===== src/rtl/pc_pkg.sv =====
// Shared types and constants for the program-counter unit.
// Latency: n/a (types, constants and a pure helper function only).
// Backpressure: n/a.
//
// Contents:
//   pc_sel_e    - next-PC source select (SEQ, BRANCH, JUMP, JREG)
//   pc_state_e  - PC FSM state (RUN, FAULT)
//   INSTR_BYTES - instruction size in bytes; sequential step of the PC
//   pc_aligned  - 1 when an address is instruction-aligned
package pc_pkg;

  localparam int INSTR_BYTES = 4;

  typedef enum logic [1:0] {
    PC_SEQ    = 2'd0,
    PC_BRANCH = 2'd1,
    PC_JUMP   = 2'd2,
    PC_JREG   = 2'd3
  } pc_sel_e;

  typedef enum logic {
    PC_RUN   = 1'b0,
    PC_FAULT = 1'b1
  } pc_state_e;

  // Only the two low bits decide word alignment.
  function automatic logic pc_aligned(input logic [1:0] addr_lo);
    return (addr_lo == 2'b00);
  endfunction

endpackage


===== src/rtl/pc_ras.sv =====
// Circular return-address stack used by pc_unit for call/return prediction.
// Latency: push/pop take effect at the next clock edge; top/empty/full are combinational from state.
// Backpressure: none; pushing while full silently overwrites the oldest entry.
//
// Ports:
//   clk, reset      - clock and synchronous active-high reset (empties the stack)
//   push, push_data - write push_data as the new top of stack
//   pop             - discard the top of stack (ignored when empty)
//   top             - current top-of-stack entry (undefined when empty)
//   empty, full     - occupancy flags
module pc_ras #(
  parameter int RAS_DEPTH = 4,
  parameter int XLEN      = 32
) (
  input  logic            clk,
  input  logic            reset,
  input  logic            push,
  input  logic            pop,
  input  logic [XLEN-1:0] push_data,
  output logic [XLEN-1:0] top,
  output logic            empty,
  output logic            full
);

  localparam int PW = (RAS_DEPTH > 1) ? $clog2(RAS_DEPTH) : 1;

  logic [XLEN-1:0] mem [RAS_DEPTH];
  // wr_ptr points at the slot the next push writes; the top lives one below.
  // RAS_DEPTH is a power of two, so pointer arithmetic wraps for free.
  logic [PW-1:0]   wr_ptr;
  logic [PW-1:0]   top_idx;
  logic [PW:0]     count;

  assign top_idx = wr_ptr - PW'(1);
  assign top     = mem[top_idx];
  assign empty   = (count == '0);
  assign full    = (count == (PW+1)'(RAS_DEPTH));

  always_ff @(posedge clk) begin
    if (reset) begin
      wr_ptr <= '0;
      count  <= '0;
    end else if (push) begin
      wr_ptr <= wr_ptr + PW'(1);
      // When full the oldest entry is overwritten, so occupancy stays saturated.
      if (!full) begin
        count <= count + (PW+1)'(1);
      end
    end else if (pop && !empty) begin
      wr_ptr <= top_idx;
      count  <= count - (PW+1)'(1);
    end
  end

  // Storage needs no reset: occupancy alone defines which entries are valid.
  always_ff @(posedge clk) begin
    if (!reset && push) begin
      mem[wr_ptr] <= push_data;
    end
  end

endmodule


===== src/rtl/pc_unit.sv =====
// Program-counter unit for the single-cycle MIPS datapath: holds PC, selects next PC, traps misaligned targets.
// Latency: an accepted redirect or sequential step updates pc at the next clock edge (1 cycle).
// Backpressure: stall=1 holds pc and drops the redirect (source re-presents it); FAULT state ignores all redirects.
//
// Optional feature: define PC_RAS_EN to add a RAS_DEPTH-entry return-address stack
// (JUMP/JREG with link=1 push pc+4, JREG with link=0 pops when non-empty).
//
// Ports:
//   clk, reset       - clock and synchronous active-high reset
//   stall            - hold the PC this cycle
//   pc_sel           - next-PC source (pc_sel_e)
//   branch_taken     - qualifies BRANCH; not taken behaves as SEQ
//   branch_offset    - sign-extended word offset for BRANCH
//   jump_index       - J-type 26-bit index for JUMP
//   jump_reg_target  - register target for JREG
//   link             - JUMP/JREG is a call (only meaningful with PC_RAS_EN)
//   fault_clear      - leave FAULT, resuming at the instruction after the faulting one
//   pc, pc_plus4     - current PC (registered) and pc+4 (combinational, wraps)
//   fault, fault_pc  - FAULT indication and the captured misaligned target
module pc_unit
  import pc_pkg::*;
#(
  parameter int              XLEN         = 32,
  parameter logic [XLEN-1:0] RESET_VECTOR = '0,
  parameter int              RAS_DEPTH    = 4
) (
  input  logic            clk,
  input  logic            reset,
  input  logic            stall,
  input  pc_sel_e         pc_sel,
  input  logic            branch_taken,
  input  logic [XLEN-1:0] branch_offset,
  input  logic [25:0]     jump_index,
  input  logic [XLEN-1:0] jump_reg_target,
  input  logic            link,
  input  logic            fault_clear,
  output logic [XLEN-1:0] pc,
  output logic [XLEN-1:0] pc_plus4,
  output logic            fault,
  output logic [XLEN-1:0] fault_pc
);

  pc_state_e       state;
  logic [XLEN-1:0] branch_target;
  logic [XLEN-1:0] jump_target;
  logic [XLEN-1:0] jreg_target;
  logic [XLEN-1:0] next_target;
  logic            target_ok;
  logic            accept;

  assign pc_plus4      = pc + XLEN'(INSTR_BYTES);
  // Offset is in words; the shift discards its top two bits and the sum wraps.
  assign branch_target = pc_plus4 + (branch_offset << 2);
  // Region bits come from pc+4, as in the classic MIPS J-type encoding.
  assign jump_target   = {pc_plus4[XLEN-1:28], jump_index, 2'b00};

  assign target_ok = pc_aligned(next_target[1:0]);
  // A redirect is taken only in RUN, unstalled and aligned; the RAS follows the same gate.
  assign accept    = (state == PC_RUN) && !stall && target_ok;

`ifdef PC_RAS_EN
  logic            ras_push;
  logic            ras_pop;
  logic [XLEN-1:0] ras_top;
  logic            ras_empty;
  logic            unused_ras_full;

  // A plain JREG is treated as a return: predicted from the stack when it holds an entry.
  assign jreg_target = (!link && !ras_empty) ? ras_top : jump_reg_target;

  assign ras_push = accept && link && (pc_sel == PC_JUMP || pc_sel == PC_JREG);
  assign ras_pop  = accept && !link && (pc_sel == PC_JREG) && !ras_empty;

  pc_ras #(
    .RAS_DEPTH (RAS_DEPTH),
    .XLEN      (XLEN)
  ) u_ras (
    .clk       (clk),
    .reset     (reset),
    .push      (ras_push),
    .pop       (ras_pop),
    .push_data (pc_plus4),
    .top       (ras_top),
    .empty     (ras_empty),
    .full      (unused_ras_full)
  );
`else
  logic unused_link;

  assign unused_link = link;
  assign jreg_target = jump_reg_target;
`endif

  always_comb begin
    next_target = pc_plus4;
    case (pc_sel)
      PC_SEQ:    next_target = pc_plus4;
      PC_BRANCH: next_target = branch_taken ? branch_target : pc_plus4;
      PC_JUMP:   next_target = jump_target;
      PC_JREG:   next_target = jreg_target;
      default:   next_target = pc_plus4;
    endcase
  end

  always_ff @(posedge clk) begin
    if (reset) begin
      state    <= PC_RUN;
      pc       <= RESET_VECTOR;
      fault    <= 1'b0;
      fault_pc <= '0;
    end else begin
      case (state)
        PC_RUN: begin
          if (accept) begin
            pc <= next_target;
          end else if (!stall) begin
            // Misaligned target: keep pc on the offending instruction and trap.
            state    <= PC_FAULT;
            fault    <= 1'b1;
            fault_pc <= next_target;
          end
        end
        PC_FAULT: begin
          if (fault_clear) begin
            state <= PC_RUN;
            fault <= 1'b0;
            pc    <= pc_plus4;
          end
        end
        default: begin
          state <= PC_RUN;
          fault <= 1'b0;
        end
      endcase
    end
  end

endmodule

===== config.mk =====
export PLATFORM = ihp-sg13g2
export DESIGN_NAME = pc_unit
export DESIGN_NICKNAME = d
export VERILOG_FILES = /design/src/rtl/pc_pkg.sv /design/src/rtl/pc_ras.sv /design/src/rtl/pc_unit.sv
export SDC_FILE = /design/constraint.sdc
export NUM_CORES = 1
export LEC_CHECK = 0
export ABC_CLOCK_PERIOD_IN_PS = 4800
export BUFFER_PORTS_ARGS = -buffer_cell sg13g2_buf_4
export CORE_MARGIN = 25
export CORE_UTILIZATION = 55
export CTS_CLUSTER_SIZE = 7
export DETAILED_ROUTE_END_ITERATION = 8
export PLACE_DENSITY = 0.8
export SLEW_MARGIN = 20
export SYNTH_ARGS = -nofsm -noshare
export SYNTH_HDL_FRONTEND = slang
export SYNTH_SLANG_ARGS = --single-unit

===== constraint.sdc =====
create_clock -name clk -period 4.8 [get_ports clk]
set_input_delay 0.24 -clock clk [delete_from_list [all_inputs] [get_ports clk]]
set_output_delay 0.24 -clock clk [all_outputs]
set_load 0.03 [all_outputs]

==> reports/metrics.csv, run 1 <==
metric;value;unit
hold path cells;2;
Critical Path Start Type;register;
relative slew slack;79.48;%
# diodes;0;
Hold Path Class;in -> reg;
max-cap viol count;0;
gpl congestion;0.5416;
Post-CTS Hold Buffers;0;
Post-route DRC;0;
PostCTS Resize Cnt;0;
die width;209.0;um
capturing point of the worst reg2reg path;pc[25];
Max Fclk;286.6;MHz
largest net degree at the start of global routing;17;
post-DP HPWL;33.24;mm
I/O Pins;195;
CTS Root Cell;buf_8;
Post-Syn Area;13910;um^2
post-route ant nets;0;
failing checks;max-fanout violations;
GRT overflow;0;
routed vias;8986;
WHS Endpoint;fault_pc[23];
num rows;41;
max-fanout violation count;1;
Internal Power;1494;uW
ratio of cells with drive above 1 in the final layout;15.81;%
htree depth;4;
actual slew at the worst max-slew pin;0.5144;ns
RSZ-0062 raised after global routing;false;
DR WL Metal4;2.366;mm
CTS Buf Count;17;
GRT Overall Usage;11.99;%
Seq/Total Area, Yosys;23.25;%
worst vdd ir;0.001889;V
postcts setup bufs;0;
final core occ;71.38;%
initial core utilization;56.66;%
Ys Warns;1;
Final setup viols;0;
Tap Count;0;
Die Y;209.0;um
status;finished, violations left;
post-route minimum period;3.489;ns
Clk pwr share;35.9;%
Flop pwr share;40.1;%
leading area contributor after synthesis;dfrbpq_1;
Area Overhead vs Synth;25.99;%
final wirelength;40.23;mm
I/O Buffers;191;
combinational power share;24.0;%
Synth cell types;37;
worst setup path start;pc[2];
setup TNS;0;ns
number of DRC markers in iteration 0;693;
maximum buffer depth of the clock tree;2;
largest cells by area after synthesis;dfrbpq_1, o21ai_1, nor2_1;
Pleak;0.5476;uW
fin crit share;72.68;%
Metal3 WL;18.12;mm
endpoint class of the critical path;register;
Synth top cells by count;o21ai_1, nor2_1, nand2_1;
clock latency on the worst-skew pair;0.30;ns
global-route wire length before repair;61.56;mm
Hold Startpoint;reset;
Pins Over Slew Limit;0;
Critical Path Fanout Max;8;
sw power;524.3;uW
initial antenna violation count;0;
top cell type's share of synthesized area;23.25;%
Detailed Routing Iterations Pass 1;5;
drt wl/cell;28.39;um
P per Cell Area;115.2;nW/um^2
Num Clock Sinks;66;
FF-to-FF path depth;18;
Hold Fails Final Rpt;0;
Post-Syn Instances;1159;
fin nets;1503;
worst r2r src;pc[2];
CTS tree;done;
hold_ws;0.1069;ns
number of synthesized register bits;66;
Crit Path Category;reg -> reg;
DIE AREA;43690;um^2
Core Region;24550;um^2
Setup Skew;0.006862;ns
syn avg cell area;12.00;um^2
top-count cell post-synth;o21ai_1;
detail-routed via count per cell;6.342;
Reg clk slew, reported paths;0.03;ns
sw frac;25.98;%
worst endpoint required time;4.98;ns
Primary FF master, synth;dfrbpq_1;
flop-to-flop setup slack;1.31;ns
vias in the first global route;8656;
CP arrival;3.67;ns
WL Metal2;19.66;mm
==> layer usage <==
layer   up-vias  share of wire, %  track usage, %
Metal1     4509                 -               -
Metal5        -              0.19               0
Metal2     4083                49           29.22
Metal4        8               5.9          0.5506
Metal3      386                45           19.27
==> flip-flops by register name (all words and copies together) (netlist names) <==
register	count
fault	1
state	1
fault_pc	32
pc	32
==> worst max-delay path by stage <==
stage	to	slack, ns	cells past startpoint
after global routing	fault_pc[31]	1.03	18
after detailed placement	fault_pc[31]	1.37	17
after floorplan	fault_pc[30]	2.01	17
after global placement	pc[26]	1.41	17
final	pc[25]	1.31	18
after CTS	pc[26]	1.40	17
==> worst max-delay path: stages (launching register included) <==
cell      delay, ns
dfrbpq_1       0.27
nand3_1        0.28
buf_1          0.26
or4_1          0.26
buf_1          0.18
buf_1          0.15
o21ai_1        0.19
a21oi_1        0.16
or3_1          0.17
a21oi_1        0.11
nor3_1         0.09
nor3_1         0.27
a221oi_1       0.20
a21oi_1        0.14
or3_1          0.10
a21o_1         0.11
mux2_1         0.16
a21oi_1        0.14
a21o_1         0.14
==> cell families after synthesis <==
logic type | count (synthesis) | synth area share [%]
buf+inv | 179 | 10.38
xor+xnor | 64 | 6.679
flops | 66 | 23.25
simple gates | 513 | 32.73
other cells | 1 | 0.05218
compound gates | 313 | 22.47
mux | 23 | 4.436
==> cells in the final DEF (no fill, tap or decap), types with 51 or more instances in the layout <==
cell type and n:
buf_4 191, nand3_1 51, a21oi_1 92, inv_1 69, o21ai_1 143, tiehi 66
nand2_1 112, dfrbpq_1 66, buf_1 93, nor2_1 125
==> cell type report <==
| cell class | instances | area, um^2 |
|---|---|---|
| clock inverter | 14 | 76.20 |
| sequential | 66 | 3233 |
| multi-input combinational | 913 | 9224 |
| clock buffer | 17 | 749.3 |
| tie | 66 | 479.0 |
| inverter | 57 | 313.9 |
| fill | 1260 | 7025 |
| timing repair buffer | 284 | 3447 |
==> power by group through the flow <==
stage	sequential, uW	combinational [uW]	clock, uW
3_5_place_dp	814	478	0
4_1_cts	808	481	734
6_report	809	485	725
3_3_place_gp	814	470	0
5_1_grt	811	528	760
2_1_floorplan	829	295	0
==> per-stage QoR <==
stage | worst slack (ns) | area [um^2] | power, uW | instances
floorplan | 2.012 | 14380 | 1124 | 1224
global placement | 1.408 | 16700 | 1284 | 1386
detailed placement | 1.369 | 16700 | 1293 | 1386
CTS | 1.404 | 17520 | 2023 | 1417
global route | 1.031 | 17520 | 2099 | 1417
finish | 1.311 | 17520 | 2018 | 1417
Note: power is estimated with default switching activity, not from simulation.
==> run 2, diff against run 1 <==
--- a/config.mk
+++ b/config.mk
@@ -5,13 +5,13 @@
 export SDC_FILE = /design/constraint.sdc
 export NUM_CORES = 1
 export LEC_CHECK = 0
-export ABC_CLOCK_PERIOD_IN_PS = 4800
+export ABC_CLOCK_PERIOD_IN_PS = 3050
 export BUFFER_PORTS_ARGS = -buffer_cell sg13g2_buf_4
 export CORE_MARGIN = 25
-export CORE_UTILIZATION = 55
+export CORE_UTILIZATION = 52
 export CTS_CLUSTER_SIZE = 7
 export DETAILED_ROUTE_END_ITERATION = 8
-export PLACE_DENSITY = 0.8
+export PLACE_DENSITY = 0.79
 export SLEW_MARGIN = 20
 export SYNTH_ARGS = -nofsm -noshare
 export SYNTH_HDL_FRONTEND = slang
==> constraint.sdc (replaced) <==
create_clock -name clk -period 3.05 [get_ports clk]
set_input_delay 0.1525 -clock clk [delete_from_list [all_inputs] [get_ports clk]]
set_output_delay 0.1525 -clock clk [all_outputs]
set_load 0.03 [all_outputs]
==> run 2 against run 1 <==
  * The run still ends with max-fanout violations unresolved
  * Routed wire length grew 3.1%
  * Critical path type unchanged
  * Largest power group unchanged
  * Flip-flop and latch count did not move
  * Combinational power rose by 64%
  * Critical path depth unchanged
  * Design area grew 3.4%
==> reports/metrics.csv, run 2 (synthesized netlist as in run 1, its figures left out) <==
metric;value;unit;change
status;finished, violations left;;
failing checks;max-fanout violations;;
die width;213.6;um;+2.2%
capturing point of the worst reg2reg path;pc[26];;
num rows;42;;+2.4%
Final setup viols;0;;unchanged
final core occ;70.12;%;-1.3 points
DIE AREA;45600;um^2;+4.4%
Hold Fails Final Rpt;0;;unchanged
post-route ant nets;0;;unchanged
Reg clk slew, reported paths;0.03;ns;about the same
CTS Root Cell;buf_8;;
end of the critical path;pc[26];;
Num Clock Sinks;66;;unchanged
htree depth;4;;unchanged
Setup WS pre-CTS;0.07807;ns;-1.291 ns
post-route minimum period;2.936;ns;-0.5531 ns
Post-CTS Hold Buffers;0;;unchanged
Area Overhead vs Synth;30.24;%;
detail-routed via count per cell;6.309;;-0.52%
flop-to-flop setup slack;0.11;ns;-1.20 ns
I/O Buffers;191;;unchanged
routed vias;9337;;+3.9%
number of DRC markers in iteration 0;680;;-1.9%
worst setup path start;pc[4];;
clock latency on the worst-skew pair;0.30;ns;about the same
worst endpoint required time;3.23;ns;-1.75 ns
I/O Pins;195;;unchanged
worst r2r src;pc[4];;
Flop pwr share;39.3;%;-0.8 points
post-DP HPWL;34.20;mm;+2.9%
max-cap viol count;0;;unchanged
Setup Skew;0.008015;ns;+0.001153 ns
P per Cell Area;177.7;nW/um^2;+54%
fin worst setup slack;0.1143;ns;-1.197 ns
drt wl/cell;28.03;um;-1.3%
hold path cells;3;;+1
largest net degree at the start of global routing;17;;unchanged
Core Region;25830;um^2;+5.2%
relative slew slack;79.92;%;+0.44 points
Largest regs;fault_pc x32, pc x32;;
# fillers;1330;;+5.6%
ratio of cells with drive above 1 in the final layout;17.09;%;+1.3 points
RSZ-0062 raised after global routing;true;;
global-route wire length before repair;61.89;mm;+0.54%
Die Y;213.6;um;+2.2%
sw frac;26.49;%;+0.51 points
Critical Path Fanout Max;8;;unchanged
Tap Count;0;;unchanged
fin nets;1566;;+4.2%
Internal Power;2365;uW;+58%
max-fanout violation count;1;;unchanged
final wirelength;41.48;mm;+3.1%
combinational power share;24.7;%;+0.7 points
CTS Buf Count;17;;unchanged
sw power;852.7;uW;+63%
CTS tree;done;;
Total Power;3219;uW;+59%
CP arrival;3.11;ns;-0.56 ns
Critical Path Start Type;register;;
endpoint class of the critical path;register;;
setup TNS;0;ns;unchanged
gpl congestion;0.5501;;+1.6%
GRT overflow;0;;unchanged
Pleak;0.5951;uW;+8.7%
actual slew at the worst max-slew pin;0.5035;ns;-0.01097 ns
Crit Path Category;reg -> reg;;
initial antenna violation count;0;;unchanged
vias in the first global route;9042;;+4.5%
Post-route DRC;0;;unchanged
GRT Overall Usage;11.85;%;-0.14 points
fin crit share;96.25;%;+24 points
Detailed Routing Iterations Pass 1;4;;-1
worst vdd ir;0.009502;V;+400%
Pins Over Slew Limit;0;;unchanged
Hold Path Class;in -> reg;;
commonest non-fill, non-tap cells in the layout;buf_4, o21ai_1, buf_1;;
Clk pwr share;36.0;%;about the same
most common cell after layout, fill and taps aside;buf_4;;
maximum buffer depth of the clock tree;2;;unchanged
initial core utilization;53.84;%;-2.8 points
# diodes;0;;unchanged
Max Fclk;340.6;MHz;+19%
FF-to-FF path depth;18;;unchanged
## run 2: metal layers
metal	vias to the layer above	GRT usage, %	part of all wire [%]	routed length [um]
Metal1	4644	-	-	-
Metal2	4271	28.38	48	19960
Metal3	411	19.52	46	18910
Metal4	11	0.4544	6.2	2553
Metal5	-	0	0.12	50
## run 2: layout make-up
cell class	count	area [um^2]	share of cell area, %
multi-input combinational	913	9308	51.38
timing repair buffer	347	3954	21.82
sequential	66	3235	17.86
clock buffer	17	749.3	4.137
tie	66	479.0	2.644
inverter	57	313.9	1.733
clock inverter	14	76.20	0.4207
## run 2: how the worst min path moves through the flow
stage / startpoint / endpoint / slack [ns]
2_1_floorplan: fault_clear / state / 0.29
3_3_place_gp: fault_pc[9] / fault_pc[9] / 0.29
3_5_place_dp: fault_pc[6] / fault_pc[6] / 0.30
4_1_cts: fault_clear / state / 0.07
5_1_grt: fault_clear / state / 0.08
6_report: fault_clear / state / 0.1
## run 2: what timing repair did
| item | 4_1_cts | 5_1_grt |
|---|---|---|
| gates resized for setup | 0 | 20 |
| setup endpoints to repair | 0 | 22 |
| setup buffers | 0 | 22 |
## run 2: critical path, cell delays in order, from the launching register on
cell and delay [ns]:
dfrbpq_1 0.23, nand3_1 0.15, buf_1 0.12, nor4_2 0.12
buf_2 0.13, buf_2 0.14, and4_1 0.17, nor4_1 0.05
a21oi_1 0.16, a21oi_1 0.18, nor3_2 0.17, o21ai_1 0.13
a221oi_1 0.22, nand2_2 0.11, a221oi_1 0.19, xor2_1 0.18
a21oi_2 0.10, nor4_2 0.17, o21ai_1 0.09
## run 2: metrics by stage
stage | instances | hold WS [ns] | area [um^2]
5_1_grt | 1480 | 0.08358 | 18120
3_3_place_gp | 1427 | 0.2916 | 17000
6_report | 1480 | 0.09933 | 18120
3_5_place_dp | 1427 | 0.2953 | 17000
2_1_floorplan | 1224 | 0.2923 | 14380
4_1_cts | 1458 | 0.07421 | 17830
## run 2: power by group through the flow
stage               clock [uW]  combinational, uW  sequential [uW]
finish                    1160                795             1270
global route              1210                863             1270
CTS                       1160                775             1260
detailed placement           0                770             1270
global placement             0                756             1270
floorplan                    0                465             1300
==> run 3, diff against run 2 <==
--- a/config.mk
+++ b/config.mk
@@ -8,10 +8,10 @@
 export ABC_CLOCK_PERIOD_IN_PS = 3050
 export BUFFER_PORTS_ARGS = -buffer_cell sg13g2_buf_4
 export CORE_MARGIN = 25
-export CORE_UTILIZATION = 52
+export CORE_UTILIZATION = 25
 export CTS_CLUSTER_SIZE = 7
 export DETAILED_ROUTE_END_ITERATION = 8
-export PLACE_DENSITY = 0.79
+export RECOVER_POWER = 25
 export SLEW_MARGIN = 20
 export SYNTH_ARGS = -nofsm -noshare
 export SYNTH_HDL_FRONTEND = slang
==> run 3 against run 2 <==
  * The flow still finishes with violations (max-fanout violations)
  * Global-route usage is 4.4 points lower
  * Critical path type unchanged
  * Critical path depth is 2 higher
  * Critical endpoint is now fault_pc[26]
  * Count of clock-buffer cells in the layout stayed put
  * Register-to-register slack better by 0.07 ns
==> reports/metrics.csv, run 3 (synthesized netlist as in run 1, its figures left out) <==
metric;value;unit;change
status;finished, violations left;;
failing checks;max-fanout violations;;
DIE AREA;81720;um^2;+79%
# fillers;3738;;+180%
CTS Buf Count;17;;unchanged
DR WL Metal4;2.479;mm;-2.9%
max-cap viol count;0;;unchanged
Area Overhead vs Synth;29.19;%;
CTS tree;done;;
fin crit share;94.09;%;-2.2 points
endpoint class of the critical path;register;;
fin nets;1582;;+1.0%
Core Region;55120;um^2;+110%
P per Cell Area;179.5;nW/um^2;+1.0%
ratio of cells with drive above 1 in the final layout;14.97;%;-2.1 points
max-fanout violation count;1;;unchanged
clock latency on the worst-skew pair;0.31;ns;about the same
global-route wire length before repair;68.05;mm;+10%
gpl congestion;0.5348;;-2.8%
post-route ant nets;0;;unchanged
Metal3 WL;21.04;mm;+11%
CTS Root Cell;buf_8;;
num rows;62;;+48%
initial core utilization;25.23;%;-29 points
Pins Over Slew Limit;0;;unchanged
Detailed Routing Iterations Pass 1;5;;+1
Num Clock Sinks;66;;unchanged
drt wl/cell;31.68;um;+13%
routed vias;9447;;+1.2%
GRT Overall Usage;7.412;%;-4.4 points
CP cell instances;nand3_1 > buf_1 > buf_1 > nor4_1 > a221oi_1 > and3_1 > a221oi_1 > a221oi_1 > buf_2 > nor3_2 > buf_1 > nor3_2 > a221oi_1 > buf_2 > nand2_2 > a221oi_1 > xor2_1 > a21oi_1 > nor3_1 > a21oi_1;;
Reg clk slew, reported paths;0.03;ns;about the same
most used cell, CP;a221oi_1;;
Tap Count;0;;unchanged
largest net degree at the start of global routing;17;;unchanged
vias in the first global route;9083;;+0.45%
Largest regs;fault_pc x32, pc x32;;
Finished Layout Cells;1496;;+1.1%
Max Fclk;348.5;MHz;+2.3%
Post-route DRC;0;;unchanged
I/O Buffers;191;;unchanged
post-DP HPWL;39.50;mm;+15%
Hold Path Class;in -> reg;;
Critical Path Fanout Max;6;;-2
slowest CP cell;a221oi_1;;
slowest cell delay on critical path;0.26;ns;+0.03 ns
Hold Fails Final Rpt;0;;unchanged
# diodes;0;;unchanged
Setup Skew;0.01271;ns;+0.004692 ns
RSZ-0062 raised after global routing;true;;
final wirelength;47.40;mm;+14%
maximum buffer depth of the clock tree;2;;unchanged
die width;285.9;um;+34%
actual slew at the worst max-slew pin;0.5557;ns;+0.05221 ns
Pleak;2.407;uW;+300%
Die Y;285.9;um;+34%
CP arrival;3.04;ns;-0.07 ns
number of DRC markers in iteration 0;776;;+14%
hold_ws;0.03800;ns;-0.06134 ns
worst endpoint required time;3.22;ns;about the same
detail-routed via count per cell;6.315;;about the same
Placed Cells;1428;;+0.070%
I/O Pins;195;;unchanged
htree depth;4;;unchanged
post-route minimum period;2.870;ns;-0.06585 ns
Crit Path Category;reg -> reg;;
relative slew slack;77.84;%;-2.1 points
GRT overflow;0;;unchanged
Critical Path Start Type;register;;
WL Metal2;23.85;mm;+19%
Final setup viols;0;;unchanged
worst vdd ir;0.002611;V;-73%
commonest non-fill, non-tap cells in the layout;buf_1, buf_4, o21ai_1;;
most common cell after layout, fill and taps aside;buf_1;;
initial antenna violation count;0;;unchanged
final core occ;32.60;%;-38 points
## run 3: changes by cell type in the layout (fill, tap and decap cells not counted), moves of 2 or more
cell | previous run | this run
nor4_2 | 8 | 6
dfrbpq_1 | 65 | 61
and3_1 | 13 | 11
buf_1 | 138 | 188
and4_1 | 8 | 6
dfrbpq_2 | 1 | 5
a21oi_2 | 4 | 2
and3_2 | 0 | 2
and4_2 | 1 | 3
a21oi_1 | 90 | 92
buf_4 | 194 | 158
nor4_1 | 10 | 12
## run 3: final cells by class
cell class	instances	area, um^2	share of cell area [%]
inverter	57	313.9	1.747
clock inverter	14	76.20	0.4241
multi-input combinational	913	9282	51.66
tie	66	479.0	2.666
timing repair buffer	363	3827	21.29
sequential	66	3242	18.04
clock buffer	17	749.3	4.170
## run 3: worst paths after layout
check	from	end	slack, ns	cells after the start
min	reset	fault_pc[27]	0.04	2
min reg2reg	fault_pc[19]	fault_pc[19]	0.30	2
max	pc[5]	fault_pc[26]	0.18	20
max reg2reg	pc[5]	fault_pc[26]	0.18	20
## run 3: per-stage QoR
stage | power, uW | cell area, um^2 | setup WS, ns | setup TNS [ns]
after global placement | 2061 | 17020 | 0.1029 | 0
after CTS | 3243 | 17840 | 0.02774 | 0
final | 3226 | 17970 | 0.1802 | 0
after floorplan | 1769 | 14380 | 0.2619 | 0
after detailed placement | 2072 | 17020 | 0.03053 | 0
after global routing | 3366 | 17970 | -0.02579 | -0.06102
## run 3: worst max-delay path, delay by kind of cell (launching register included)
family                 cells  cell delay [ns]
AO/OA/AOI/OAI              7             1.05
AND/OR/NAND/NOR            7             0.78
buffers and inverters      5             0.53
flip-flops                 1             0.21
XOR/XNOR                   1             0.17
## run 3: metal layers
metal   GRT usage, %  part of all wire [%]
Metal3         11.90                    44
Metal2         18.05                    50
Metal4        0.3367                   5.2
Metal5             0                 0.061
## run 3: what timing repair did
item,CTS,global route
setup buffers,0,37
gates resized for setup,0,30
hold buffers,0,0
endpoints found under the setup margin,0,25
## run 3: report_power, final
group	internal [uW]	total [uW]	switching, uW
sequential	1240	1270	32.7
clock	799	1160	357
combinational	320	799	478
